### src/rtl/multicycle_ctrl_if.sv
// Control/memory bus of the multi-cycle CPU controller.
// Groups the instruction/status inputs, the memory handshake and every
// datapath enable/mux select driven by the controller.
//   master : the controller (multicycle_ctrl)
//   slave  : the datapath / memory side that consumes the controls
interface multicycle_ctrl_if;
    logic [15:0] instr;        // IR: [15:13] opcode, [12:10] rs, [9:7] rt, [6:4] rd, [3:0] func
    logic        alu_zero;     // ALU zero flag, meaningful in EXEC
    logic        mem_ack;      // one-cycle memory completion pulse
    logic        mem_req;      // memory request, held until ack or timeout
    logic        mem_we;       // 1 = store
    logic        mem_addr_sel; // 0 = PC, 1 = ALU result
    logic        ir_we;        // load IR from memory read data
    logic        mdr_we;       // load memory data register
    logic        pc_we;        // PC write enable
    logic [1:0]  pc_src;       // 00 = PC+1, 01 = branch target, 10 = jump target
    logic [2:0]  alu_code;     // ALU operation
    logic        alu_src_b;    // 0 = rt, 1 = sign-extended immediate
    logic        reg_we;       // register file write enable
    logic        reg_dst;      // 0 = rt, 1 = rd
    logic        wb_sel;       // 0 = ALU output register, 1 = MDR
    logic        illegal;      // pulse on undefined R-type func
    logic        mem_err;      // pulse on memory timeout
    logic [2:0]  state;        // current state, debug only

    modport master (
        input  instr, alu_zero, mem_ack,
        output mem_req, mem_we, mem_addr_sel, ir_we, mdr_we, pc_we, pc_src,
               alu_code, alu_src_b, reg_we, reg_dst, wb_sel, illegal, mem_err, state
    );

    modport slave (
        output instr, alu_zero, mem_ack,
        input  mem_req, mem_we, mem_addr_sel, ir_we, mdr_we, pc_we, pc_src,
               alu_code, alu_src_b, reg_we, reg_dst, wb_sel, illegal, mem_err, state
    );
endinterface

### src/rtl/multicycle_ctrl.sv
// Multi-cycle control FSM for the 16-bit CPU.
// Sequences FETCH -> DECODE -> EXEC -> (MEM) -> (WB), decodes opcode/func
// into the ALU code, and runs the memory handshake with a timeout watchdog.
// Ports:
//   clk  : system clock, rising edge
//   rst  : synchronous reset, active-high; forces every output to 0
//   bus  : multicycle_ctrl_if.master (instr/status in, datapath controls out)
// The state register and the timeout counter are the only flops; all
// outputs are decoded combinationally (Moore-style with ack/zero qualifiers).
module multicycle_ctrl #(
    parameter int ACK_TIMEOUT = 15,
    parameter int CW          = 8
) (
    input logic             clk,
    input logic             rst,
    multicycle_ctrl_if.master bus
);
    typedef enum logic [2:0] {
        FETCH  = 3'd0,
        DECODE = 3'd1,
        EXEC   = 3'd2,
        MEM    = 3'd3,
        WB     = 3'd4
    } state_t;

    localparam logic [2:0] OP_R   = 3'b000;
    localparam logic [2:0] OP_LW  = 3'b100;
    localparam logic [2:0] OP_SW  = 3'b101;
    localparam logic [2:0] OP_BEQ = 3'b110;
    localparam logic [2:0] OP_JMP = 3'b111;

    state_t          state_q, state_next;
    logic [CW-1:0]   cnt_q, cnt_next;
    logic [2:0]      opcode;
    logic [3:0]      func;
    logic            waiting;
    logic            timeout;

    logic            mem_req, mem_we, mem_addr_sel, ir_we, mdr_we, pc_we;
    logic [1:0]      pc_src;
    logic [2:0]      alu_code;
    logic            alu_src_b, reg_we, reg_dst, wb_sel, illegal, mem_err;

    // Undefined R-type func codes: 0010 and 1000..1111.
    function automatic logic func_illegal(input logic [3:0] f);
        return (f == 4'b0010) || f[3];
    endfunction

    // ALU code for the current instruction; R-type func maps straight
    // through for the legal codes, jmp has no ALU use and drives 000.
    function automatic logic [2:0] alu_decode(input logic [2:0] op, input logic [3:0] f);
        case (op)
            OP_R:    return func_illegal(f) ? 3'b000 : f[2:0];
            3'b001:  return 3'b000;
            3'b010:  return 3'b001;
            3'b011:  return 3'b011;
            OP_BEQ:  return 3'b001;
            default: return 3'b000;
        endcase
    endfunction

    assign opcode  = bus.instr[15:13];
    assign func    = bus.instr[3:0];
    assign waiting = ((state_q == FETCH) || (state_q == MEM)) && !bus.mem_ack;
    // Fires on the ACK_TIMEOUT-th waiting cycle; an ack in that cycle wins.
    assign timeout = waiting && (cnt_q == CW'(ACK_TIMEOUT - 1));

    always_ff @(posedge clk) begin
        if (rst) begin
            state_q <= FETCH;
            cnt_q   <= '0;
        end else begin
            state_q <= state_next;
            cnt_q   <= cnt_next;
        end
    end

    always_comb begin
        state_next   = state_q;
        mem_req      = 1'b0;
        mem_we       = 1'b0;
        mem_addr_sel = 1'b0;
        ir_we        = 1'b0;
        mdr_we       = 1'b0;
        pc_we        = 1'b0;
        pc_src       = 2'b00;
        alu_code     = 3'b000;
        alu_src_b    = 1'b0;
        reg_we       = 1'b0;
        reg_dst      = 1'b0;
        wb_sel       = 1'b0;
        illegal      = 1'b0;
        mem_err      = 1'b0;

        case (state_q)
            FETCH: begin
                mem_req = 1'b1;
                if (bus.mem_ack) begin
                    ir_we      = 1'b1;
                    pc_we      = 1'b1;
                    state_next = DECODE;
                end else if (timeout) begin
                    mem_err = 1'b1;  // retry: stay in FETCH, counter clears
                end
            end
            DECODE: begin
                if (opcode == OP_JMP) begin
                    pc_we      = 1'b1;
                    pc_src     = 2'b10;
                    state_next = FETCH;
                end else if (opcode == OP_R && func_illegal(func)) begin
                    illegal    = 1'b1;
                    state_next = FETCH;
                end else begin
                    state_next = EXEC;
                end
            end
            EXEC: begin
                alu_code  = alu_decode(opcode, func);
                alu_src_b = (opcode >= 3'b001) && (opcode <= 3'b101);
                if (opcode == OP_BEQ) begin
                    if (bus.alu_zero) begin
                        pc_we  = 1'b1;
                        pc_src = 2'b01;
                    end
                    state_next = FETCH;
                end else if (opcode == OP_LW || opcode == OP_SW) begin
                    state_next = MEM;
                end else begin
                    state_next = WB;
                end
            end
            MEM: begin
                mem_req      = 1'b1;
                mem_addr_sel = 1'b1;
                mem_we       = (opcode == OP_SW);
                if (bus.mem_ack) begin
                    mdr_we     = (opcode == OP_LW);
                    state_next = (opcode == OP_LW) ? WB : FETCH;
                end else if (timeout) begin
                    mem_err    = 1'b1;  // abort the instruction, no write-back
                    state_next = FETCH;
                end
            end
            WB: begin
                reg_we     = 1'b1;
                reg_dst    = (opcode == OP_R);
                wb_sel     = (opcode == OP_LW);
                alu_code   = alu_decode(opcode, func);
                state_next = FETCH;
            end
            default: state_next = FETCH;
        endcase

        // Reset masks everything, dropping an outstanding request at once.
        if (rst) begin
            state_next   = FETCH;
            mem_req      = 1'b0;
            mem_we       = 1'b0;
            mem_addr_sel = 1'b0;
            ir_we        = 1'b0;
            mdr_we       = 1'b0;
            pc_we        = 1'b0;
            pc_src       = 2'b00;
            alu_code     = 3'b000;
            alu_src_b    = 1'b0;
            reg_we       = 1'b0;
            reg_dst      = 1'b0;
            wb_sel       = 1'b0;
            illegal      = 1'b0;
            mem_err      = 1'b0;
        end
    end

    // Counter restarts on every state change and after each timeout.
    always_comb begin
        cnt_next = '0;
        if (!rst && !timeout && state_next == state_q && waiting)
            cnt_next = cnt_q + CW'(1);
    end

    assign bus.mem_req      = mem_req;
    assign bus.mem_we       = mem_we;
    assign bus.mem_addr_sel = mem_addr_sel;
    assign bus.ir_we        = ir_we;
    assign bus.mdr_we       = mdr_we;
    assign bus.pc_we        = pc_we;
    assign bus.pc_src       = pc_src;
    assign bus.alu_code     = alu_code;
    assign bus.alu_src_b    = alu_src_b;
    assign bus.reg_we       = reg_we;
    assign bus.reg_dst      = reg_dst;
    assign bus.wb_sel       = wb_sel;
    assign bus.illegal      = illegal;
    assign bus.mem_err      = mem_err;
    assign bus.state        = rst ? 3'd0 : state_q;
endmodule
### src/flat_wrapper.sv
// flat-port wrapper written by rule: the top's interface ports become plain ports
module multicycle_ctrl_flat 
#(
    parameter int ACK_TIMEOUT = 15,
    parameter int CW          = 8
)
  (clk, rst, bus_instr, bus_alu_zero, bus_mem_ack, bus_mem_req, bus_mem_we, bus_mem_addr_sel, bus_ir_we, bus_mdr_we, bus_pc_we, bus_pc_src, bus_alu_code, bus_alu_src_b, bus_reg_we, bus_reg_dst, bus_wb_sel, bus_illegal, bus_mem_err, bus_state);
  multicycle_ctrl_if bus_i ();
  input logic clk;
  input logic rst;
  input wire logic [$bits(bus_i.instr)-1:0] bus_instr;
  input wire logic [$bits(bus_i.alu_zero)-1:0] bus_alu_zero;
  input wire logic [$bits(bus_i.mem_ack)-1:0] bus_mem_ack;
  output wire logic [$bits(bus_i.mem_req)-1:0] bus_mem_req;
  output wire logic [$bits(bus_i.mem_we)-1:0] bus_mem_we;
  output wire logic [$bits(bus_i.mem_addr_sel)-1:0] bus_mem_addr_sel;
  output wire logic [$bits(bus_i.ir_we)-1:0] bus_ir_we;
  output wire logic [$bits(bus_i.mdr_we)-1:0] bus_mdr_we;
  output wire logic [$bits(bus_i.pc_we)-1:0] bus_pc_we;
  output wire logic [$bits(bus_i.pc_src)-1:0] bus_pc_src;
  output wire logic [$bits(bus_i.alu_code)-1:0] bus_alu_code;
  output wire logic [$bits(bus_i.alu_src_b)-1:0] bus_alu_src_b;
  output wire logic [$bits(bus_i.reg_we)-1:0] bus_reg_we;
  output wire logic [$bits(bus_i.reg_dst)-1:0] bus_reg_dst;
  output wire logic [$bits(bus_i.wb_sel)-1:0] bus_wb_sel;
  output wire logic [$bits(bus_i.illegal)-1:0] bus_illegal;
  output wire logic [$bits(bus_i.mem_err)-1:0] bus_mem_err;
  output wire logic [$bits(bus_i.state)-1:0] bus_state;
  assign bus_i.instr = bus_instr;
  assign bus_i.alu_zero = bus_alu_zero;
  assign bus_i.mem_ack = bus_mem_ack;
  assign bus_mem_req = bus_i.mem_req;
  assign bus_mem_we = bus_i.mem_we;
  assign bus_mem_addr_sel = bus_i.mem_addr_sel;
  assign bus_ir_we = bus_i.ir_we;
  assign bus_mdr_we = bus_i.mdr_we;
  assign bus_pc_we = bus_i.pc_we;
  assign bus_pc_src = bus_i.pc_src;
  assign bus_alu_code = bus_i.alu_code;
  assign bus_alu_src_b = bus_i.alu_src_b;
  assign bus_reg_we = bus_i.reg_we;
  assign bus_reg_dst = bus_i.reg_dst;
  assign bus_wb_sel = bus_i.wb_sel;
  assign bus_illegal = bus_i.illegal;
  assign bus_mem_err = bus_i.mem_err;
  assign bus_state = bus_i.state;
  multicycle_ctrl #(.ACK_TIMEOUT(ACK_TIMEOUT), .CW(CW)) u_core (.clk(clk), .rst(rst), .bus(bus_i));
endmodule
### config.mk
export PLATFORM = asap7
export DESIGN_NAME = multicycle_ctrl_flat
export DESIGN_NICKNAME = d
export VERILOG_FILES = /design/src/rtl/multicycle_ctrl_if.sv /design/src/rtl/multicycle_ctrl.sv /design/src/flat_wrapper.sv
export SDC_FILE = /design/constraint.sdc
export NUM_CORES = 1
export LEC_CHECK = 0
export ABC_AREA = 1
export BUFFER_PORTS_ARGS = -buffer_cell BUFx2_ASAP7_75t_R
export CAP_MARGIN = 20
export CORE_MARGIN = 2
export CORE_UTILIZATION = 35
export CORNER = TC
export CTS_BUF_LIST = BUFx16f_ASAP7_75t_R
export CTS_CLUSTER_DIAMETER = 8
export DETAILED_ROUTE_END_ITERATION = 12
export PLACE_DENSITY = 0.69
export SYNTH_ARGS = -nofsm -noshare
export SYNTH_HDL_FRONTEND = slang
export SYNTH_SLANG_ARGS = --single-unit
### constraint.sdc
# times in ps, capacitances in fF
create_clock -name clk -period 715 [get_ports clk]
set_clock_uncertainty 20 [all_clocks]
set_input_delay 143 -clock clk [delete_from_list [all_inputs] [get_ports clk]]
set_output_delay 143 -clock clk [all_outputs]
set_load 3 [all_outputs]
==> results.txt, run 1 <==
Total Routing Usage GR: 3.575%
Antenna viol nets, final: 0
Distinct cells, synth: 26
Switching pwr: 0.01674 mW
Fin crit share: 68.46%
Worst R2R Start: u_core.state_q[0]
DR vias: 1036
Place WS: 225.6 ps
Hold Path End: u_core.cnt_q[1]
Commonest non-fill, non-tap cell in the layout: BUFx2
Syn_nets: 139
Hold buffer count at CTS: 0
CTS tree: done
Sink Count: 11
Post-route setup TNS: 0 ps
DR WL M4: 50 um
Startpoint Class: input pin
Htree depth: 1
RSZ-0062 raised after global routing: false
Drt drc: 0
Pwr Density: 3891 nW/um^2
Share of post-route cells with drive strength above 1: 36.84%
WL final: 285 um
Clock latency at the later pin of the worst-skew pair: 35 ps
LEAKAGE: 16.07 nW
Mapped Area: 13.59 sq um
M3 wire length: 123 um
First-pass GRT wire length: 456 um
Mapped Cells: 119
Postcts setup bufs: 0
Root buf cell: BUFx16f
Worst hold path type: flip-flop to flip-flop
Die footprint: 104.7 sq um
Initial Util: 37.16%
Number of global-route vias before repair: 996
Largest net degree at the start of global routing: 10
Core Rows: 22
Crit path arrival time: 326 ps
DP HPWL: 248.6 um
Finish-stage setup viols: 0
IO Pins: 40
Switch share: 24.16%
Clock buffer depth: 2
Slew Viols, Final: 0
WHS Path Cells: 2
#FFs+latches synth: 11
Reg2reg end: u_core.state_q[0]
Diode count: 0
Final Critical Period: 489.5 ps
CP endpoint kind: primary output
Mean Syn Cell Area: 0.1142 sq um
Number of port buffers: 30
Peak supply drop: 0.001179 V
CP Class: input pin to primary output
Hold Vio Cnt, Final: 0
Max transition margin: 79.94%
# resized after CTS: 0
# nets final: 173
Die Width: 10.23 um
Outcome: complete, no violations
Worst R2R Path Depth: 6
Internal power: 0.05256 mW
Util after Layout: 48.72%
YS warnings: 1
Worst-margin pin slew: 64.18 ps
Hold slack: 56.58 ps
CTS Buf Count: 3
Required time of the critical path: 552 ps
Combinational share of power: 15.8%
Worst Min Path Start: u_core.cnt_q[1]
Reg power frac: 29.0%
Die height: 10.23 um
Avg WL per Cell: 1.454 um
FF-to-FF setup slack: 476 ps
Core area: 36.57 sq um
Clock share of power: 55.2%
Overflow after GRT: 0
Drt via density: 5.286
Clock transition at path regs: 8 ps
Commonest non-fill, non-tap cells in the layout: BUFx2, NOR2x1, INVx1
TritonRoute pass-1 iters: 2
Area grow syn2layout: 31.11%
Seq/Total Area, Yosys: 23.61%
Worst Setup Slack, final: 225.5 ps
Total of max-cap violations: 0
M2 wire length: 100 um
Gpl congestion: 0.5157
DR iter-0 viols: 9
Fmax achieved: 2.043 GHz
Crit Path Max Fanout: 9
[cells in the mapped netlist]
library cell | n | area, sq um
AND2x2 | 2 | 0.1750
AND3x1 | 8 | 0.6998
AND3x2 | 2 | 0.2041
AND3x4 | 1 | 0.2041
AND4x1 | 1 | 0.1021
AO21x1 | 3 | 0.2624
AO21x2 | 1 | 0.1021
AOI21x1 | 6 | 0.6998
AOI22x1 | 1 | 0.1458
BUFx12f | 1 | 0.2624
DFFHQNx1 | 11 | 3.208
INVx1 | 17 | 0.7436
INVx2 | 2 | 0.1166
INVx5 | 1 | 0.1021
NAND2x1 | 15 | 1.312
NAND2x2 | 3 | 0.4374
NAND3x1 | 2 | 0.3208
NOR2x1 | 20 | 1.750
NOR2x2 | 3 | 0.4374
NOR3x1 | 2 | 0.3208
OA211x2 | 1 | 0.1166
OA21x2 | 1 | 0.1021
OAI21x1 | 3 | 0.3499
OR3x1 | 7 | 0.6124
XNOR2x2 | 2 | 0.3208
XOR2x2 | 3 | 0.4811
[flip-flops by register name, summed over array words and instances (netlist names)]
signal	flops
u_core.state_q	3
u_core.cnt_q	8
[power groups by stage]
stage / clock network, mW / logic, mW / registers, mW
2_1_floorplan: 0 / 0.00852 / 0.0203
3_3_place_gp: 0 / 0.0110 / 0.0204
3_5_place_dp: 0 / 0.0111 / 0.0204
4_1_cts: 0.0388 / 0.0111 / 0.0201
5_1_grt: 0.0394 / 0.0116 / 0.0201
6_report: 0.0383 / 0.0110 / 0.0201
[kinds of logic (layout without fill, tap and decap cells)]
group / count (synthesis) / after routing / synth area share, %
compound gates: 16 / 16 / 13.09
flops: 11 / 11 / 23.61
simple gates: 66 / 66 / 48.39
buf+inv: 21 / 54 / 9.013
xor+xnor: 5 / 5 / 5.901
[critical path, stage by stage]
cell and delay [ps]:
BUFx2 33, NOR2x1 32, NAND2x1 25, INVx1 26
NOR2x2 22, NOR3x1 16, BUFx2 26
[area by class of cell]
class,count,area (sq um)
Clock buffer,3,0.9623
Clock inverter,1,0.05832
Fill cell,187,18.75
Inverter,20,0.9623
Multi-Input combinational cell,87,9.156
Sequential cell,11,3.208
Tap cell,44,1.283
Timing Repair Buffer,30,2.187
[routing by layer]
metal  track usage [%]  up-vias  share of wire, %
M1                   -      443                 -
M2               6.493      524                35
M3               6.288       53                43
M4               3.418       16                18
M5               1.555        0               3.5
M6                   0        0                 0
M7                   0        -                 0
[worst max path at each step]
stage | start | slack (ps) | depth (start not counted) | to
floorplan | rst | 286 | 6 | bus_alu_code[2]
global placement | rst | 226 | 7 | bus_alu_code[2]
detailed placement | rst | 226 | 7 | bus_alu_code[2]
CTS | rst | 224 | 7 | bus_alu_code[2]
global route | rst | 218 | 7 | bus_alu_code[2]
finish | rst | 226 | 7 | bus_alu_code[2]
[stage by stage]
step / cells / total power [mW] / cell area (sq um)
after detailed placement: 192 / 0.03149 / 16.80
after CTS: 196 / 0.06995 / 17.82
after floorplan: 119 / 0.02885 / 13.59
final: 196 / 0.06932 / 17.82
after global placement: 192 / 0.03137 / 16.80
after global routing: 196 / 0.07105 / 17.82
No activity file was read; power rests on OpenSTA's default activity.
==> inputs of run 2 (changes only) <==
--- a/config.mk
+++ b/config.mk
@@ -5,7 +5,7 @@
 export SDC_FILE = /design/constraint.sdc
 export NUM_CORES = 1
 export LEC_CHECK = 0
-export ABC_AREA = 1
+export ABC_AREA = 0
 export BUFFER_PORTS_ARGS = -buffer_cell BUFx2_ASAP7_75t_R
 export CAP_MARGIN = 20
 export CORE_MARGIN = 2
@@ -14,7 +14,7 @@
 export CTS_BUF_LIST = BUFx16f_ASAP7_75t_R
 export CTS_CLUSTER_DIAMETER = 8
 export DETAILED_ROUTE_END_ITERATION = 12
-export PLACE_DENSITY = 0.69
+export PLACE_DENSITY = 0.71
 export SYNTH_ARGS = -nofsm -noshare
 export SYNTH_HDL_FRONTEND = slang
 export SYNTH_SLANG_ARGS = --single-unit
==> constraint.sdc (replaced) <==
# times in ps, capacitances in fF
create_clock -name clk -period 480 [get_ports clk]
set_clock_uncertainty 20 [all_clocks]
set_input_delay 96 -clock clk [delete_from_list [all_inputs] [get_ports clk]]
set_output_delay 96 -clock clk [all_outputs]
set_load 3 [all_outputs]
==> run 2 against run 1 <==
  * Global-route usage is 0.17 points lower
  * Count of clock-buffer cells in the layout did not move
  * Critical path depth fell by 1
  * Core utilization rose by 1.6 points
  * Sequential share of layout area grew 3.0 points
  * Power rose by 45%
  * Synthesized area fell by 17%
  * First-iteration DRC count is 22% lower
  * Sequential power increased by 50%
  * Critical path type unchanged
  * Highest routed layer unchanged
==> results.txt, run 2 <==
#FFs+latches synth: 11 (unchanged)
IO Pins: 40 (unchanged)
Hold buffer count at CTS: 0 (unchanged)
Post-synthesis compound-gate area fraction: 9.126% (was 13.09%)
Number of port buffers: 30 (unchanged)
Crit path arrival time: 269 ps (was 326 ps)
Ys flop type: DFFHQNx1 (unchanged)
Hold Path End: u_core.cnt_q[4] (was u_core.cnt_q[1])
Post-synthesis adder-cell area fraction: 0% (unchanged)
YS warnings: 1 (unchanged)
Post-synth top area cell: DFFHQNx1 (unchanged)
Antenna viol nets, final: 0 (unchanged)
Hold Vio Cnt, Final: 0 (unchanged)
Worst hold path type: flip-flop to flip-flop (unchanged)
WHS Path Cells: 2 (unchanged)
Distinct cells, synth: 30 (was 26)
# resized after CTS: 0 (unchanged)
Number of global-route vias before repair: 930 (was 996)
Initial Util: 37.40% (was 37.16%)
Sink Count: 11 (unchanged)
Post-route setup TNS: 0 ps (unchanged)
Xor and xnor fraction of the mapped netlist area: 4.242% (was 5.901%)
Simple-gate portion of the synthesized area: 48.46% (was 48.39%)
Slew Viols, Final: 0 (unchanged)
Crit Path Max Fanout: 5 (was 9)
Multi-input gate area: 7.013 sq um (was 9.156 sq um)
Clock latency at the later pin of the worst-skew pair: 35 ps (about the same)
WL final: 266 um (was 285 um)
Mapped Area: 11.34 sq um (was 13.59 sq um)
Postcts setup bufs: 0 (unchanged)
Fmax achieved: 2.599 GHz
Core area: 30.33 sq um (was 36.57 sq um)
Finished Cell Area: 15.25 sq um (was 17.82 sq um)
# nets final: 145 (was 173)
Total of max-cap violations: 0 (unchanged)
DR iter-0 viols: 7 (was 9)
Core Rows: 20 (was 22)
Clock buffer depth: 2 (unchanged)
Biggest regs: u_core.cnt_q (8), u_core.state_q (3) (unchanged)
Seq/Total Area, Yosys: 28.28% (was 23.61%)
Drt via density: 5.762 (was 5.286)
Overflow after GRT: 0 (unchanged)
TritonRoute pass-1 iters: 2 (unchanged)
Diode count: 0 (unchanged)
Util after Layout: 50.29% (was 48.72%)
Syn_nets: 114 (was 139)
Worst Min Path Start: u_core.cnt_q[4] (was u_core.cnt_q[1])
Worst R2R Start: u_core.cnt_q[0] (was u_core.state_q[0])
DP HPWL: 227 um (was 248.6 um)
Reg2reg end: u_core.cnt_q[7] (was u_core.state_q[0])
FF-to-FF setup slack: 224 ps (was 476 ps)
Root buf cell: BUFx16f (unchanged)
Largest net degree at the start of global routing: 10 (unchanged)
Peak supply drop: 0.003280 V (was 0.001179 V)
Area grow syn2layout: 34.45% (was 31.11%)
Worst-margin pin slew: 65.38 ps (was 64.18 ps)
LEAKAGE: 14.64 nW (was 16.07 nW)
# fillers: 171 (was 187)
Avg WL per Cell: 1.622 um (was 1.454 um)
Area contributors post-synth: DFFHQNx1, AND3x1, AND2x2, NAND2x1, OR2x2 (was DFFHQNx1, NOR2x1, NAND2x1, INVx1, AND3x1)
Fin crit share: 80.15%
CTS tree: done (unchanged)
RSZ-0062 raised after global routing: false (unchanged)
Sequential cell area: 3.208 sq um (unchanged)
Worst R2R Path Depth: 4 (was 6)
CTS Buf Count: 3 (unchanged)
Pwr Density: 6590 nW/um^2 (was 3891 nW/um^2)
Gpl congestion: 0.5023 (was 0.5157)
DR vias: 945 (was 1036)
CP endpoint kind: primary output (unchanged)
Commonest non-fill, non-tap cell in the layout: BUFx2 (unchanged)
Outcome: complete, no violations (unchanged)
DP Area: 14.24 sq um (was 16.80 sq um)
Die height: 9.692 um (was 10.23 um)
First-pass GRT wire length: 431 um (was 456 um)
Finish-stage setup viols: 0 (unchanged)
Mapped Cells: 94 (was 119)
Most flop-heavy register: u_core.cnt_q (unchanged)
Total Routing Usage GR: 3.410% (was 3.575%)
Startpoint Class: input pin (unchanged)
CP Class: input pin to primary output (unchanged)
Clock transition at path regs: 8 ps (about the same)
Final Critical Period: 384.7 ps
Count leader, synth: INVx1 (was NOR2x1)
Mean Syn Cell Area: 0.1207 sq um (was 0.1142 sq um)
Required time of the critical path: 364 ps (was 552 ps)
Die Width: 9.692 um (was 10.23 um)
Max transition margin: 79.57% (was 79.94%)
Commonest non-fill, non-tap cells in the layout: BUFx2, INVx1, AND3x1, DFFHQNx1 (was BUFx2, NOR2x1, INVx1)
Htree depth: 1 (unchanged)
Asr flop ratio synth: 0% (unchanged)
Largest family of logic cells by synthesized area: simple AND/OR/NAND/NOR gates (unchanged)
Largest register FFs: 8 (unchanged)
Die footprint: 93.93 sq um (was 104.7 sq um)
Synth top area share: 28.28% (was 23.61%)
Share of post-route cells with drive strength above 1: 53.23% (was 36.84%)
Most frequent cells after synthesis: INVx1, AND3x1, DFFHQNx1 (was NOR2x1, INVx1, NAND2x1)
Drt drc: 0 (unchanged)
run 2: cells by family (layout without fill, tap and decap cells):
kind of cell              after synthesis  count (layout)
AOI/OAI and AO/OA                       8               8
and+or+nand+nor                        54              54
buffers and inverters                  18              48
DFF                                    11              11
xor gates and xnor gates                3               3
run 2: worst max path at each step:
stage,cells past startpoint,from,end
2_1_floorplan,5,bus_instr[14],bus_alu_code[1]
3_3_place_gp,6,rst,bus_pc_we
3_5_place_dp,6,rst,bus_pc_we
4_1_cts,6,rst,bus_pc_we
5_1_grt,5,u_core.cnt_q[2],bus_mem_err
6_report,6,rst,bus_pc_we
run 2: area by class of cell:
type                    instances  share of cell area [%]
inverters                      14                   4.398
well taps                      40                   7.648
flip-flops and latches         11                   21.03
multi-input cells              65                   45.98
repair buffers                 30                   14.34
clock buffers                   3                   6.310
clock inverters                 1                  0.2868
run 2: through the flow:
step                setup slack (ps)  power, mW  instances  hold WS, ps
CTS                            95.19     0.1007        164        50.07
global placement               96.99    0.04443        160        48.80
detailed placement             95.98    0.04462        160        49.78
floorplan                      136.1    0.04052         94        46.82
global route                   89.72     0.1031        164        52.66
finish                         95.29     0.1005        164        50.23
run 2: worst max-delay path, cell delays in order:
cell and delay [ps]:
BUFx2 27, INVx4 14, AND4x2 46, AND5x2 44, OR3x2 17, BUFx2 22
run 2: report_power, final:
part,switching (mW),internal (mW)
registers,0.00137,0.0287
logic,0.00719,0.00676
clock network,0.0130,0.0435
total,0.0216,0.0789
run 2: layer usage:
metal | part of all wire, % | up-vias | wire, um | global-route usage, %
M1 | - | 382 | - | -
M2 | 38 | 487 | 100 | 6.742
M3 | 45 | 51 | 121 | 6.423
M4 | 8.6 | 25 | 23 | 1.789
M5 | 7.9 | 0 | 21 | 1.769
M6 | 0 | 0 | 0 | 0
M7 | 0 | - | 0 | 0
==> inputs of run 3 (changes only) <==
--- a/config.mk
+++ b/config.mk
@@ -5,7 +5,7 @@
 export SDC_FILE = /design/constraint.sdc
 export NUM_CORES = 1
 export LEC_CHECK = 0
-export ABC_AREA = 0
+export ABC_AREA = 1
 export BUFFER_PORTS_ARGS = -buffer_cell BUFx2_ASAP7_75t_R
 export CAP_MARGIN = 20
 export CORE_MARGIN = 2
@@ -14,7 +14,7 @@
 export CTS_BUF_LIST = BUFx16f_ASAP7_75t_R
 export CTS_CLUSTER_DIAMETER = 8
 export DETAILED_ROUTE_END_ITERATION = 12
-export PLACE_DENSITY = 0.71
+export PLACE_DENSITY = 0.69
 export SYNTH_ARGS = -nofsm -noshare
 export SYNTH_HDL_FRONTEND = slang
 export SYNTH_SLANG_ARGS = --single-unit
==> constraint.sdc (replaced) <==
# times in ps, capacitances in fF
create_clock -name clk -period 360 [get_ports clk]
set_clock_uncertainty 20 [all_clocks]
set_input_delay 72 -clock clk [delete_from_list [all_inputs] [get_ports clk]]
set_output_delay 72 -clock clk [all_outputs]
set_load 3 [all_outputs]
==> run 3 against run 2 <==
  * Clock power is 34% higher
  * Sequential power is 31% higher
  * Critical path type is now flip-flop to primary output
  * Final cell count is 21% higher
  * Highest routed layer unchanged
  * Setup slack worse by 86 ps
  * Via count is 7.7% higher
  * Core utilization is 1.1 points lower
  * Critical path depth is 1 higher
  * Die area is 11% higher
  * Power is 37% higher
==> results.txt, run 3 (synthesized netlist as in run 1, its figures left out) <==
Core area: 36.57 sq um (was 30.33 sq um)
Switch share: 24.08% (was 21.47%)
CTS tree: done (unchanged)
Switching pwr: 0.03321 mW (was 0.02158 mW)
Largest net degree at the start of global routing: 9 (was 10)
Die Width: 10.23 um (was 9.692 um)
CP Class: flip-flop to primary output (was input pin to primary output)
Drt drc: 0 (unchanged)
First-pass GRT wire length: 485 um (was 431 um)
Gpl congestion: 0.5174 (was 0.5023)
Drt via density: 5.141 (was 5.762)
Crit path arrival time: 258 ps (was 269 ps)
IO Pins: 40 (unchanged)
Area grow syn2layout: 32.29% (was 34.45%)
Required time of the critical path: 268 ps (was 364 ps)
Clock latency at the later pin of the worst-skew pair: 35 ps (about the same)
Htree depth: 1 (unchanged)
Most flop-heavy register: u_core.cnt_q (unchanged)
Commonest non-fill, non-tap cell in the layout: BUFx2 (unchanged)
Overflow after GRT: 0 (unchanged)
Max transition margin: 81.62% (was 79.57%)
Internal power: 0.1047 mW (was 0.07890 mW)
Post-route setup TNS: 0 ps (unchanged)
Share of post-route cells with drive strength above 1: 37.01% (was 53.23%)
DP HPWL: 255.8 um (was 227 um)
Avg WL per Cell: 1.480 um (was 1.622 um)
Fmax achieved: 2.855 GHz
Die footprint: 104.7 sq um (was 93.93 sq um)
Outcome: complete, no violations (unchanged)
RSZ-0062 raised after global routing: false (unchanged)
Initial Util: 37.16% (was 37.40%)
DR vias: 1018 (was 945)
Clock share of power: 54.8% (was 56.2%)
Final Critical Period: 350.3 ps
Die height: 10.23 um (was 9.692 um)
Largest register FFs: 8 (unchanged)
Clock transition at path regs: 8 ps (about the same)
Pwr Density: 7673 nW/um^2 (was 6590 nW/um^2)
Postcts setup bufs: 0 (unchanged)
Clock buffer depth: 2 (unchanged)
# nets final: 175 (was 145)
Finish-stage setup viols: 0 (unchanged)
Worst-margin pin slew: 58.82 ps (was 65.38 ps)
CP endpoint kind: primary output (unchanged)
DR iter-0 viols: 1 (was 7)
Diode count: 0 (unchanged)
Crit Path Max Fanout: 5 (unchanged)
Hold buffer count at CTS: 0 (unchanged)
Number of global-route vias before repair: 1070 (was 930)
Commonest non-fill, non-tap cells in the layout: BUFx2, NOR2x1, INVx1 (was BUFx2, INVx1, AND3x1, DFFHQNx1)
Startpoint Class: flip-flop (was input pin)
Core Rows: 22 (was 20)
Combinational share of power: 16.6% (was 13.9%)
Root buf cell: BUFx16f (unchanged)
Biggest regs: u_core.cnt_q (8), u_core.state_q (3) (unchanged)
Sink Count: 11 (unchanged)
Slew Viols, Final: 0 (unchanged)
# resized after CTS: 0 (unchanged)
CTS Buf Count: 3 (unchanged)
WL final: 293 um (was 266 um)
Total Routing Usage GR: 3.713% (was 3.410%)
Worst hold path type: input pin to flip-flop (was flip-flop to flip-flop)
Total of max-cap violations: 0 (unchanged)
LEAKAGE: 16.29 nW (was 14.64 nW)
Hold Vio Cnt, Final: 0 (unchanged)
Number of port buffers: 30 (unchanged)
TritonRoute pass-1 iters: 2 (unchanged)
Antenna viol nets, final: 0 (unchanged)
Worst Setup Slack, final: 9.709 ps (was 95.29 ps)
Place WS: 20.96 ps (was 95.98 ps)
Reg power frac: 28.6% (was 29.9%)
Fin crit share: 97.30%
Peak supply drop: 0.002693 V (was 0.003280 V)
==> run 3: cell count changes in the layout (fill, tap and decap cells not counted), moves of 5 or more <==
cell	delta
AND2x2	-5
NOR2x1	+16
AOI21x1	+5
NAND2x1	+8
OR2x2	-7
INVx1	+5
==> run 3: path summary, 6_finish.rpt <==
| kind | startpoint | to | slack [ps] | cells past startpoint |
|---|---|---|---|---|
| setup / recovery | u_core.state_q[2] | bus_alu_code[2] | 10 | 7 |
| hold / removal | bus_mem_ack | u_core.state_q[0] | 53 | 3 |
| setup reg to reg | u_core.state_q[1] | u_core.cnt_q[6] | 126 | 5 |
| hold reg to reg | u_core.cnt_q[1] | u_core.cnt_q[1] | 57 | 2 |
==> run 3: layout make-up <==
class	count	area (sq um)
clock buffer	3	0.9623
tap	44	1.283
timing repair buffer	32	2.362
fill	196	18.59
clock inverter	1	0.04374
multi-input combinational	87	9.156
inverter	20	0.9623
sequential	11	3.208
==> run 3: metal layers <==
layer	up-vias	GRT usage, %	routed length [um]
M2	506	6.563	100
M6	0	0	0
M7	-	0	0
M4	12	3.935	51
M3	53	6.865	133
M5	0	0.9820	8
M1	447	-	-
==> run 3: worst max-delay path: stages (launching register included) <==
cell      delay [ps]
DFFHQNx1          62
INVx2             23
NOR2x2            23
NAND2x1           23
INVx1             25
NOR2x2            22
NOR3x1            16
BUFx2             26
==> run 3: power groups by stage <==
stage / logic, mW / registers, mW / clock network (mW)
2_1_floorplan: 0.0169 / 0.0404 / 0
3_3_place_gp: 0.0229 / 0.0401 / 0
3_5_place_dp: 0.0231 / 0.0401 / 0
4_1_cts: 0.0232 / 0.0394 / 0.0761
5_1_grt: 0.0242 / 0.0395 / 0.0773
6_report: 0.0230 / 0.0394 / 0.0756
==> run 3: per-stage QoR <==
| step | util (%) | hold slack, ps | cells | area (sq um) | total power, mW |
|---|---|---|---|---|---|
| 4_1_cts | 49.16 | 52.76 | 198 | 17.98 | 0.1387 |
| 2_1_floorplan | - | 52.19 | 119 | 13.59 | 0.05730 |
| 6_report | 49.16 | 52.79 | 198 | 17.98 | 0.1379 |
| 5_1_grt | 49.16 | 55.82 | 198 | 17.98 | 0.1410 |
| 3_5_place_dp | 46.41 | 56.63 | 194 | 16.97 | 0.06326 |
| 3_3_place_gp | 46.41 | 54.67 | 194 | 16.97 | 0.06299 |
